===== config.mk =====
export PLATFORM = asap7
export DESIGN_NAME = log2_iter
export DESIGN_NICKNAME = d
export VERILOG_FILES = /design/src/rtl/log2_iter.sv
export SDC_FILE = /design/constraint.sdc
export NUM_CORES = 1
export LEC_CHECK = 0
export ABC_CLOCK_PERIOD_IN_PS = 2350
export BUFFER_PORTS_ARGS = -buffer_cell BUFx3_ASAP7_75t_R
export CAP_MARGIN = 15
export CORE_MARGIN = 1.5
export CORE_UTILIZATION = 50
export CORNER = TC
export DETAILED_ROUTE_END_ITERATION = 16
export PLACE_DENSITY = 0.81
export SLEW_MARGIN = 20
export SYNTH_ARGS = -nofsm -noshare
export SYNTH_HDL_FRONTEND = slang
export SYNTH_SLANG_ARGS = --single-unit

===== constraint.sdc =====
# times in ps, capacitances in fF
create_clock -name I_CLK -period 2350 [get_ports I_CLK]
set_input_delay 117.5 -clock I_CLK [delete_from_list [all_inputs] [get_ports I_CLK]]
set_output_delay 117.5 -clock I_CLK [all_outputs]
set_load 1 [all_outputs]

===== src/rtl/log2_iter.sv =====
// Iterative fixed-point log2: leading-one normalise, then one fraction bit per
// cycle by repeated squaring of the Q1.FRAC mantissa. One operation in flight.
module log2_iter #(
  parameter int D_W = 16
) (
  input  logic           I_CLK,
  input  logic           I_RST,
  input  logic           I_VALID,
  output logic           O_READY,
  input  logic [D_W-1:0] I_DATA,
  output logic           O_VALID,
  input  logic           I_READY,
  output logic [D_W-1:0] O_DATA,
  output logic           O_ERR
);

  localparam int FRAC  = D_W - 3;
  localparam int M_W   = FRAC + 1;
  localparam int CNT_W = $clog2(FRAC);
  localparam logic [D_W-1:0] SAT_WORD = {1'b1, {(D_W-1){1'b0}}};

  typedef enum logic [1:0] {S_IDLE, S_NORM, S_ITER, S_DONE} state_t;

  state_t              r_state, w_state_nxt;
  logic [D_W-1:0]      r_x;
  logic [M_W-1:0]      r_m;
  logic [FRAC-2:0]     r_frac;
  logic signed [2:0]   r_e;
  logic [CNT_W-1:0]    r_cnt;
  logic [D_W-1:0]      r_data;
  logic                r_err;

  logic [4:0]          w_p;
  logic                w_err_in;
  logic                w_sat;
  logic [M_W-1:0]      w_m_norm;
  logic [2*FRAC+1:0]   w_q;
  logic                w_bit;
  logic [M_W-1:0]      w_m_sq;
  logic [FRAC-1:0]     w_unused_q;
  logic                w_last;

  function automatic logic [4:0] f_lead_one(input logic [D_W-2:0] v);
    logic [4:0] p;
    p = '0;
    for (int i = 0; i < D_W-1; i++)
      if (v[i]) p = 5'(i);
    return p;
  endfunction

  // Truncating square step: keep the top M_W bits, leading one back at bit FRAC.
  function automatic logic [M_W:0] f_sq_trunc(input logic [2*FRAC+1:0] q);
    if (q[2*FRAC+1]) return {1'b1, q[2*FRAC+1:FRAC+1]};
    else             return {1'b0, q[2*FRAC:FRAC]};
  endfunction

  // Integer part e in [-4,1] fits the 3 bits above the fraction exactly.
  function automatic logic [D_W-1:0] f_pack(input logic signed [2:0] e,
                                            input logic [FRAC-1:0] frac);
    return {e, frac};
  endfunction

  // Normalise stage
  always_comb begin
    w_p      = f_lead_one(r_x[D_W-2:0]);
    w_err_in = r_x[D_W-1] | (r_x == '0);
    w_sat    = (w_p < 5'(FRAC-4));
    if (w_p == 5'(FRAC+1)) w_m_norm = r_x[FRAC+1:1];
    else                   w_m_norm = M_W'(r_x[D_W-2:0] << (5'(FRAC) - w_p));
  end

  // Iteration stage
  always_comb begin
    w_q          = {{M_W{1'b0}}, r_m} * {{M_W{1'b0}}, r_m};
    {w_bit, w_m_sq} = f_sq_trunc(w_q);
    w_unused_q   = w_q[FRAC-1:0];
    w_last       = (r_cnt == CNT_W'(FRAC-1));
  end

  always_comb begin
    w_state_nxt = r_state;
    case (r_state)
      S_IDLE:  if (I_VALID) w_state_nxt = S_NORM;
      S_NORM:  w_state_nxt = (w_err_in || w_sat) ? S_DONE : S_ITER;
      S_ITER:  if (w_last) w_state_nxt = S_DONE;
      S_DONE:  if (I_READY) w_state_nxt = S_IDLE;
      default: w_state_nxt = S_IDLE;
    endcase
  end

  always_ff @(posedge I_CLK) begin
    if (I_RST) r_state <= S_IDLE;
    else       r_state <= w_state_nxt;
  end

  always_ff @(posedge I_CLK) begin
    if (I_RST) begin
      r_cnt  <= '0;
      r_data <= '0;
      r_err  <= 1'b0;
    end else begin
      case (r_state)
        S_NORM: begin
          r_cnt <= '0;
          if (w_err_in) begin
            r_data <= SAT_WORD;
            r_err  <= 1'b1;
          end else if (w_sat) begin
            r_data <= SAT_WORD;
            r_err  <= 1'b0;
          end
        end
        S_ITER: begin
          r_cnt <= r_cnt + CNT_W'(1);
          if (w_last) begin
            r_data <= f_pack(r_e, {r_frac, w_bit});
            r_err  <= 1'b0;
          end
        end
        default: r_cnt <= '0;
      endcase
    end
  end

  always_ff @(posedge I_CLK) begin
    case (r_state)
      S_IDLE: if (I_VALID) r_x <= I_DATA;
      S_NORM: begin
        r_m    <= w_m_norm;
        r_e    <= 3'(w_p - 5'(FRAC));
        r_frac <= '0;
      end
      S_ITER: begin
        r_m    <= w_m_sq;
        r_frac <= {r_frac[FRAC-3:0], w_bit};
      end
      default: ;
    endcase
  end

  assign O_READY = (r_state == S_IDLE);
  assign O_VALID = (r_state == S_DONE);
  assign O_DATA  = r_data;
  assign O_ERR   = r_err;

endmodule


==> results of run 1 <==
==> worst paths after layout <==
path / from / to / depth (start not counted)
worst max register to register: r_m[4] / r_m[12] / 23
worst min-delay path: r_e[1] / r_e[1] / 1
worst max-delay path: r_m[4] / r_m[12] / 23
worst min register to register: r_e[1] / r_e[1] / 1
==> cell families after synthesis <==
logic type,after synthesis,synth area share (%)
AO/OA/AOI/OAI,259,21.24
flip-flops,68,14.36
buffers and inverters,261,10.06
XOR/XNOR,126,14.66
AND/OR/NAND/NOR,369,24.02
adder cells (fa/ha/maj),121,15.66
==> per-stage QoR <==
stage                     area [sq um]  util [%]  setup slack [ps]  std cells  hold WS, ps
after floorplan                  138.1         -              1412       1204        53.89
after global placement           139.9     51.22              1311       1298        56.94
after detailed placement         140.1     51.33              1299       1300        56.09
after CTS                        142.2     52.07              1296       1316        55.82
after global routing             142.2     52.07              1249       1316        57.65
final                            142.2     52.07              1286       1316        55.27
==> Yosys cell counts (all sizes together) <==
cell type  count  area share (%)
NAND2         35             2.2
DFFHQN        68              14
AO21          83             5.3
OAI21         16             1.4
AND5           1           0.084
FA            79              12
OAI22         10             1.1
NAND3          3            0.35
AO31           1            0.17
OA33           3            0.32
AO22           4            0.38
OR4           11            0.81
XOR2          38             4.4
AOI22          5            0.53
AOI21         11            0.93
XNOR2         88              10
AO222          1            0.13
AND4          12            0.89
AO221         21             2.2
OR3           36             2.3
NOR3           2            0.23
OA21          51             3.8
AND3          24             1.5
OA31           2            0.32
MAJ           42             4.0
OA211         19             1.6
BUF           70             4.0
AOI211         4            0.51
AND2          76             4.9
OA22           7            0.74
NOR2         132             8.4
AOI221         3            0.44
INV          191             6.1
AO32          18             1.5
OR2           37             2.3
==> state kept, by name, summed over array words and instances (netlist names) <==
register,count
O_DATA,16
O_ERR,1
r_cnt,4
r_e,3
r_frac,12
r_m,14
r_state,2
r_x,16
==> final cells by class <==
| type | count | area (sq um) |
|---|---|---|
| fillers | 1374 | 130.9 |
| multi-input cells | 875 | 104.4 |
| flip-flops and latches | 68 | 19.83 |
| inverters | 191 | 8.384 |
| repair buffers | 44 | 3.966 |
| well taps | 122 | 3.558 |
| clock buffers | 11 | 1.560 |
| clock inverters | 5 | 0.4811 |
==> layer usage <==
| layer | vias to the layer above | global-route usage [%] |
|---|---|---|
| M4 | 32 | 1.370 |
| M1 | 3725 | - |
| M2 | 5505 | 19.37 |
| M5 | 0 | 0.9281 |
| M7 | - | 0 |
| M3 | 508 | 17.89 |
| M6 | 0 | 0 |
==> impl_metrics.tcl, run 1 <==
set metrics [dict create \
    cp.buffers_inverters 6 \
    ys_warn_count 1 \
    cp_common_cell "INVx1" \
    slowest_stage "DFFHQNx1" \
    synth_seq_cells 68 \
    cap_violations 0 \
    status "completed" \
    m3WireLength_mm 1.369 \
    layout_min_cycle_time_ps 1064 \
    drive_above_1_share_pct 35.76 \
    grtUsageTotal_pct 8.231 \
    max_clock_freq_ghz 0.9395 \
    report.final.slew_viol_count 0 \
    synth_cells 1204 \
    wl_per_cell_microns 1.986 \
    crit_required_ps 2401 \
    min_path_type "flip-flop to flip-flop" \
    clockBufferDepth 2 \
    diodes 0 \
    std_cell_rows 61 \
    critPathLaunchType "flip-flop" \
    clkSinkCount 68 \
    hold_viol_final 0 \
    port-buffer-count 38 \
    syn_nets 1303 \
    cts_buffers 9 \
    post-cts-setup-buffers 0 \
    tns_ps 0 \
    wl_m2_microns 979 \
    cts_tree "done" \
    period_share_pct 45.29 \
    drtIter0Drc 216 \
    rsz0062_at_grt "no" \
    cts-resized-gates 0 \
    nNetsFinal 1288 \
    detail_route.first_pass.iterations 4 \
    clock_latency_ps 64 \
    clk_pin_slew_ps 24 \
    drc 0 \
    viasPerCell 7.424 \
    die_h_microns 19.62 \
    endpoint_kind "flip-flop" \
    hpwl_mm 2.095 \
    htreeDepth 3 \
    initial_utilization_pct 50.59 \
    topRoutingLayerUsed "M5" \
    worstSetupPathType "flip-flop to flip-flop" \
    slew_headroom_pct 27.63 \
    tightest_slew_ps 231.6 \
    critical-path-max-stage-delay_ps 116 \
    grt_overflow 0 \
    area_growth_pct 2.934 \
    rrSetupSlack_ps 1286 \
    ys_seq_area_share_pct 14.36 \
    skew_ps 4.572 \
    root_buffer "BUFx4" \
    grt_max_degree 30 \
    core_area_sq_um 273.0 \
    place.gp.congestion 0.5764 \
    wl_m4_microns 241 \
    drtAntennaViolNets 0 \
    path_delay_family "adder cells" \
    final_cell_mix "189 x INVx1, 130 x NOR2x1, 86 x XNOR2x2" \
    die_area_sq_um 385.0 \
    hold_buffers 0 \
    layout_commonest_cell "INVx1" \
    io_pins 39 \
    setup_violations 0 \
    yosysUniqueCellTypes 44 \
    worstPathArrival_ps 1116 \
    path_cells "INVx1 -> OA211x2 -> NOR2x1 -> XNOR2x2 -> FAx1 -> INVx1 -> FAx1 -> INVx1 -> FAx1 -> INVx1 -> FAx1 -> INVx1 -> FAx1 -> INVx1 -> MAJx2 -> OR4x1 -> OA21x2 -> AO221x1 -> AO221x1 -> AO32x1 -> XNOR2x2 -> AO221x1 -> AO22x1" \
    synthesis.area_per_instance_sq_um 0.1147 \
    grt_pass1_vias 9218 \
    die_x_microns 19.62 \
    grt_pass1_wl_mm 4.326 \
    worst-path-max-fanout 16 \
    wl_mm 2.614 \
    dr_total_vias 9770 \
    netlist_area_sq_um 138.1 \
]
Power of run 1 is not shown: default switching activity piles up to over one toggle a cycle in this logic, so the estimate is an artifact.
==> inputs of run 2 (changes only) <==
ABC_AREA = 1   (was unset)
ABC_CLOCK_PERIOD_IN_PS = 990   (was 2350)
clock period = 990 ps   (was 2350 ps; I/O delays follow)
==> impl_metrics.tcl, run 2 <==
set metrics [dict create \
    synthesis.area_per_instance_sq_um 0.1112 \
    io_pins 39 \
    whs_endpoint "O_DATA[14]" \
    r2r_start "r_m[10]" \
    grt_overflow 0 \
    diodes 0 \
    m3WireLength_mm 1.474 \
    cap_violations 0 \
    synth_seq_cells 68 \
    nNetsFinal 1381 \
    yosysTopAreaCell "DFFHQNx1" \
    max_clock_freq_ghz 1.108 \
    grt_max_degree 33 \
    cts_tree "done" \
    clock_latency_ps 66 \
    layout_commonest_cell "INVx1" \
    drtIter0Drc 153 \
    hpwl_mm 2.247 \
    whs_path_depth 3 \
    crit_required_ps 1041 \
    detail_route.first_pass.iterations 4 \
    async_reset_ff_share_pct 0 \
    ys_top_cells_by_area "DFFHQNx1 14%, FAx1 12%, XOR2x2 11%, NOR2x1 10%, INVx1 7.4%" \
    worst-path-max-fanout 8 \
    synth.most_common_cell "INVx1" \
    final_cell_mix "238 x INVx1, 161 x NOR2x1, 96 x XOR2x2" \
    synthFlopType "DFFHQNx1" \
    rsz0062_at_grt "no" \
    port-buffer-count 38 \
    area_growth_pct 5.453 \
    die_area_sq_um 389.0 \
    syn_nets 1357 \
    netlist_area_sq_um 139.8 \
    endpoint_kind "flip-flop" \
    wl_mm 2.726 \
    setup_violations 0 \
    period_share_pct 91.19 \
    r2r.worst_path.cells 25 \
    ys_warn_count 1 \
    clockBufferDepth 2 \
    skew_ps 5.021 \
    drive_above_1_share_pct 26.65 \
    synth_cells 1258 \
    clkSinkCount 68 \
    layout_min_cycle_time_ps 902.8 \
    fin_area_sq_um 147.5 \
    die_x_microns 19.72 \
    min_path_type "input port to flip-flop" \
    htreeDepth 3 \
    cts-resized-gates 0 \
    grtUsageTotal_pct 8.547 \
    root_buffer "BUFx4" \
    wl_m2_microns 974 \
    hp-start "I_RST" \
    report.final.slew_viol_count 0 \
    tightest_slew_ps 213.4 \
    place.gp.congestion 0.6055 \
    drc 0 \
    synth.top_cells.by_count "238 x INVx1, 161 x NOR2x1, 96 x XOR2x2, 85 x AOI21x1, 79 x FAx1" \
    slew_headroom_pct 33.31 \
    dr_total_vias 9920 \
    worstSetupPathType "flip-flop to flip-flop" \
    cts_buffers 9 \
    synth_top_area_share_pct 14.18 \
    rrSetupSlack_ps 87 \
    r2r-end "r_m[6]" \
    grt_pass1_vias 9155 \
    grt_pass1_wl_mm 4.421 \
    tns_ps 0 \
    wl_m4_microns 247 \
    status "completed" \
    critPathLaunchType "flip-flop" \
    wl_per_cell_microns 1.935 \
    ys_seq_area_share_pct 14.18 \
    die_h_microns 19.72 \
    yosysUniqueCellTypes 35 \
    core_area_sq_um 274.8 \
    clk_pin_slew_ps 26 \
    std_cell_rows 61 \
    viasPerCell 7.040 \
    worstPathArrival_ps 954 \
    hold_viol_final 0 \
    initial_utilization_pct 50.88 \
    placed_area_sq_um 143.7 \
    drtAntennaViolNets 0 \
]
run 2: worst max-delay path by stage:
stage               cells past startpoint  endpoint  startpoint
floorplan                              25   r_m[10]      r_m[9]
global placement                       24   r_m[10]     r_m[10]
finish                                 25    r_m[6]     r_m[10]
detailed placement                     24   r_m[10]     r_m[10]
CTS                                    24   r_m[10]     r_m[10]
global route                           25    r_m[2]     r_m[10]
run 2: stage by stage:
step                      hold slack (ps)  util (%)  worst slack [ps]  std cells
after floorplan                     44.21         -             153.6       1258
after detailed placement            51.69     52.27             99.14       1376
after global routing                5.402     53.66             55.81       1409
after global placement              51.11     52.27             104.4       1376
final                               7.729     53.66             87.20       1409
after CTS                          0.1664     53.34             100.6       1397
run 2: cell type report:
type	count	area [sq um]
timing repair buffer	73	6.138
clock buffer	11	1.793
sequential	68	19.83
clock inverter	5	0.7727
inverter	241	10.59
multi-input combinational	889	104.8
tap	122	3.558
fill	1371	127.4
run 2: logic make-up (layout without fill, tap and decap cells):
kind of cell / Yosys count / after routing / synth area share [%]
adder cells (fa/ha/maj): 82 / 82 / 11.81
AND/OR/NAND/NOR: 393 / 393 / 25.62
flip-flops: 68 / 68 / 14.18
buffers and inverters: 301 / 330 / 10.89
XOR/XNOR: 121 / 121 / 13.92
AO/OA/AOI/OAI: 293 / 293 / 23.58
run 2: timing repair:
item                                   4_1_cts  5_1_grt
setup buffers                                0        0
endpoints found under the hold margin        7       12
hold buffers                                 5       12
run 2: metal layers:
metal  GRT usage [%]  vias to the layer above  share of wire [%]
M7                 0                        -                  0
M1                 -                     3798                  -
M3             18.88                      549                 54
M4             1.511                       49                9.1
M6                 0                        0                  0
M2             19.78                     5524                 36
M5            0.8493                        0                1.1
run 2: critical path: stages, from the launching register on:
cell and delay [ps]:
DFFHQNx1 92, INVx1 61, AO21x1 40, OA21x2 23, XOR2x2 36, FAx1 65, FAx1 55, INVx1 21
FAx1 42, INVx1 19, FAx1 83, XOR2x2 50, INVx1 12, NAND2x1 15, AND2x2 26, NAND2x1 21
NOR2x1 25, AOI21x1 18, NOR2x1 16, NOR2x1 15, OAI21x1 13, AOI21x1 40, NAND2x2 35, INVx2 26
AOI21x1 15, NAND2x1 16
Power of run 2 is left out for the same reason.
==> inputs of run 3 (changes only) <==
ABC_CLOCK_PERIOD_IN_PS = 980   (was 990)
CORE_UTILIZATION = 60   (was 50)
HOLD_SLACK_MARGIN = 12.0   (was unset)
PLACE_DENSITY = 0.92   (was 0.81)
clock period = 980 ps   (was 990 ps; I/O delays follow)
==> impl_metrics.tcl, run 3 (synthesized netlist as in run 2, its figures left out) <==
set metrics [dict create \
    grt_max_degree 31 \
    fin_ws_ps 75.47 \
    min_path_type "input port to flip-flop" \
    period_share_pct 92.30 \
    drive_above_1_share_pct 26.82 \
    worst-path-max-fanout 8 \
    hp-start "I_DATA[9]" \
    r2r.worst_path.cells 25 \
    endpoint_kind "flip-flop" \
    die_h_microns 18.27 \
    root_buffer "BUFx4" \
    cts_buffers 9 \
    setup_violations 0 \
    dr_total_vias 10170 \
    rsz0062_at_grt "no" \
    wl_mm 2.778 \
    clock_latency_ps 67 \
    clkSinkCount 68 \
    grt_overflow 0 \
    r2r-end "r_m[12]" \
    tns_ps 0 \
    hold_buffers 18 \
    layout_min_cycle_time_ps 904.5 \
    cts_tree "done" \
    htreeDepth 3 \
    area_growth_pct 5.296 \
    rrSetupSlack_ps 75 \
    m3WireLength_mm 1.507 \
    startpoint "r_m[8]" \
    place_inst 1368 \
    std_cell_rows 56 \
    layout_commonest_cell "INVx1" \
    grt_pass1_wl_mm 4.525 \
    viasPerCell 7.257 \
    tightest_slew_ps 217.5 \
    critPathLaunchType "flip-flop" \
    nNetsFinal 1384 \
    drtAntennaViolNets 0 \
    worstSetupPathType "flip-flop to flip-flop" \
    grtUsageTotal_pct 10.01 \
    wl_m4_microns 332 \
    worstPathArrival_ps 956 \
    placed_area_sq_um 143.7 \
    initial_utilization_pct 60.73 \
    detail_route.first_pass.iterations 4 \
    core_area_sq_um 230.2 \
    hpwl_mm 2.261 \
    wl_per_cell_microns 1.981 \
    pre_cts_ws_ps 83.50 \
    whs_path_depth 3 \
    io_pins 39 \
    status "completed" \
    die_area_sq_um 333.6 \
    report.final.slew_viol_count 0 \
    wl_m2_microns 873 \
    die_x_microns 18.27 \
    skew_ps 6.170 \
    diodes 0 \
    hold_viol_final 0 \
    port-buffer-count 38 \
    layout.cells.non_filler 1402 \
    place.gp.congestion 0.6419 \
    drc 0 \
    fin_area_sq_um 147.2 \
    r2r_start "r_m[8]" \
    cap_violations 0 \
    whs_endpoint "r_x[9]" \
    post-cts-setup-buffers 0 \
    cts-resized-gates 0 \
    clockBufferDepth 2 \
    max_clock_freq_ghz 1.106 \
    final_cell_mix "238 x INVx1, 161 x NOR2x1, 96 x XOR2x2" \
    drtIter0Drc 221 \
    clk_pin_slew_ps 28 \
    grt_pass1_vias 9683 \
    slew_headroom_pct 32.03 \
    crit_required_ps 1032 \
]
## run 3: layout make-up
type	count	area [sq um]
Multi-Input combinational cell	889	104.8
Fill cell	1082	83.00
Sequential cell	68	19.83
Inverter	241	10.59
Timing Repair Buffer	76	6.561
Tap cell	112	3.266
Clock buffer	10	1.356
Clock inverter	6	0.8602
## run 3: per-layer routing
metal,GRT usage (%),part of all wire (%),vias up
M1,-,-,3805
M2,21.62,31,5551
M3,22.76,54,723
M4,1.908,12,87
M5,1.527,2.1,4
M6,0,0,4
M7,0.1176,0.14,-
## run 3: through the flow
step / hold WS (ps) / util (%)
floorplan: 43.71 / -
global placement: 51.10 / 62.29
detailed placement: 51.50 / 62.42
CTS: 14.15 / 63.95
global route: 12.93 / 63.95
finish: 15.24 / 63.95
## run 3: worst max-delay path by stage
stage,slack [ps],to,depth (start not counted)
CTS,83,r_m[12],25
finish,75,r_m[12],25
global route,45,r_m[12],24
floorplan,144,r_m[10],25
detailed placement,84,r_m[10],24
global placement,98,r_m[10],24
## run 3: critical path, cell delays in order (launching register included)
cell and delay [ps]:
DFFHQNx1 91, INVx1 51, AO22x1 43, NAND2x1 15
XNOR2x2 43, FAx1 44, INVx1 19, FAx1 45
INVx1 21, FAx1 47, INVx1 22, FAx1 77
FAx1 81, XOR2x2 46, INVx1 14, AOI21x1 19
OAI21x1 14, AOI21x1 15, NOR2x1 15, NOR2x1 14
OAI21x1 13, AOI21x1 39, NAND2x2 34, INVx2 26
AOI21x1 16, AOI21x1 16
Power of run 3 is left out for the same reason.
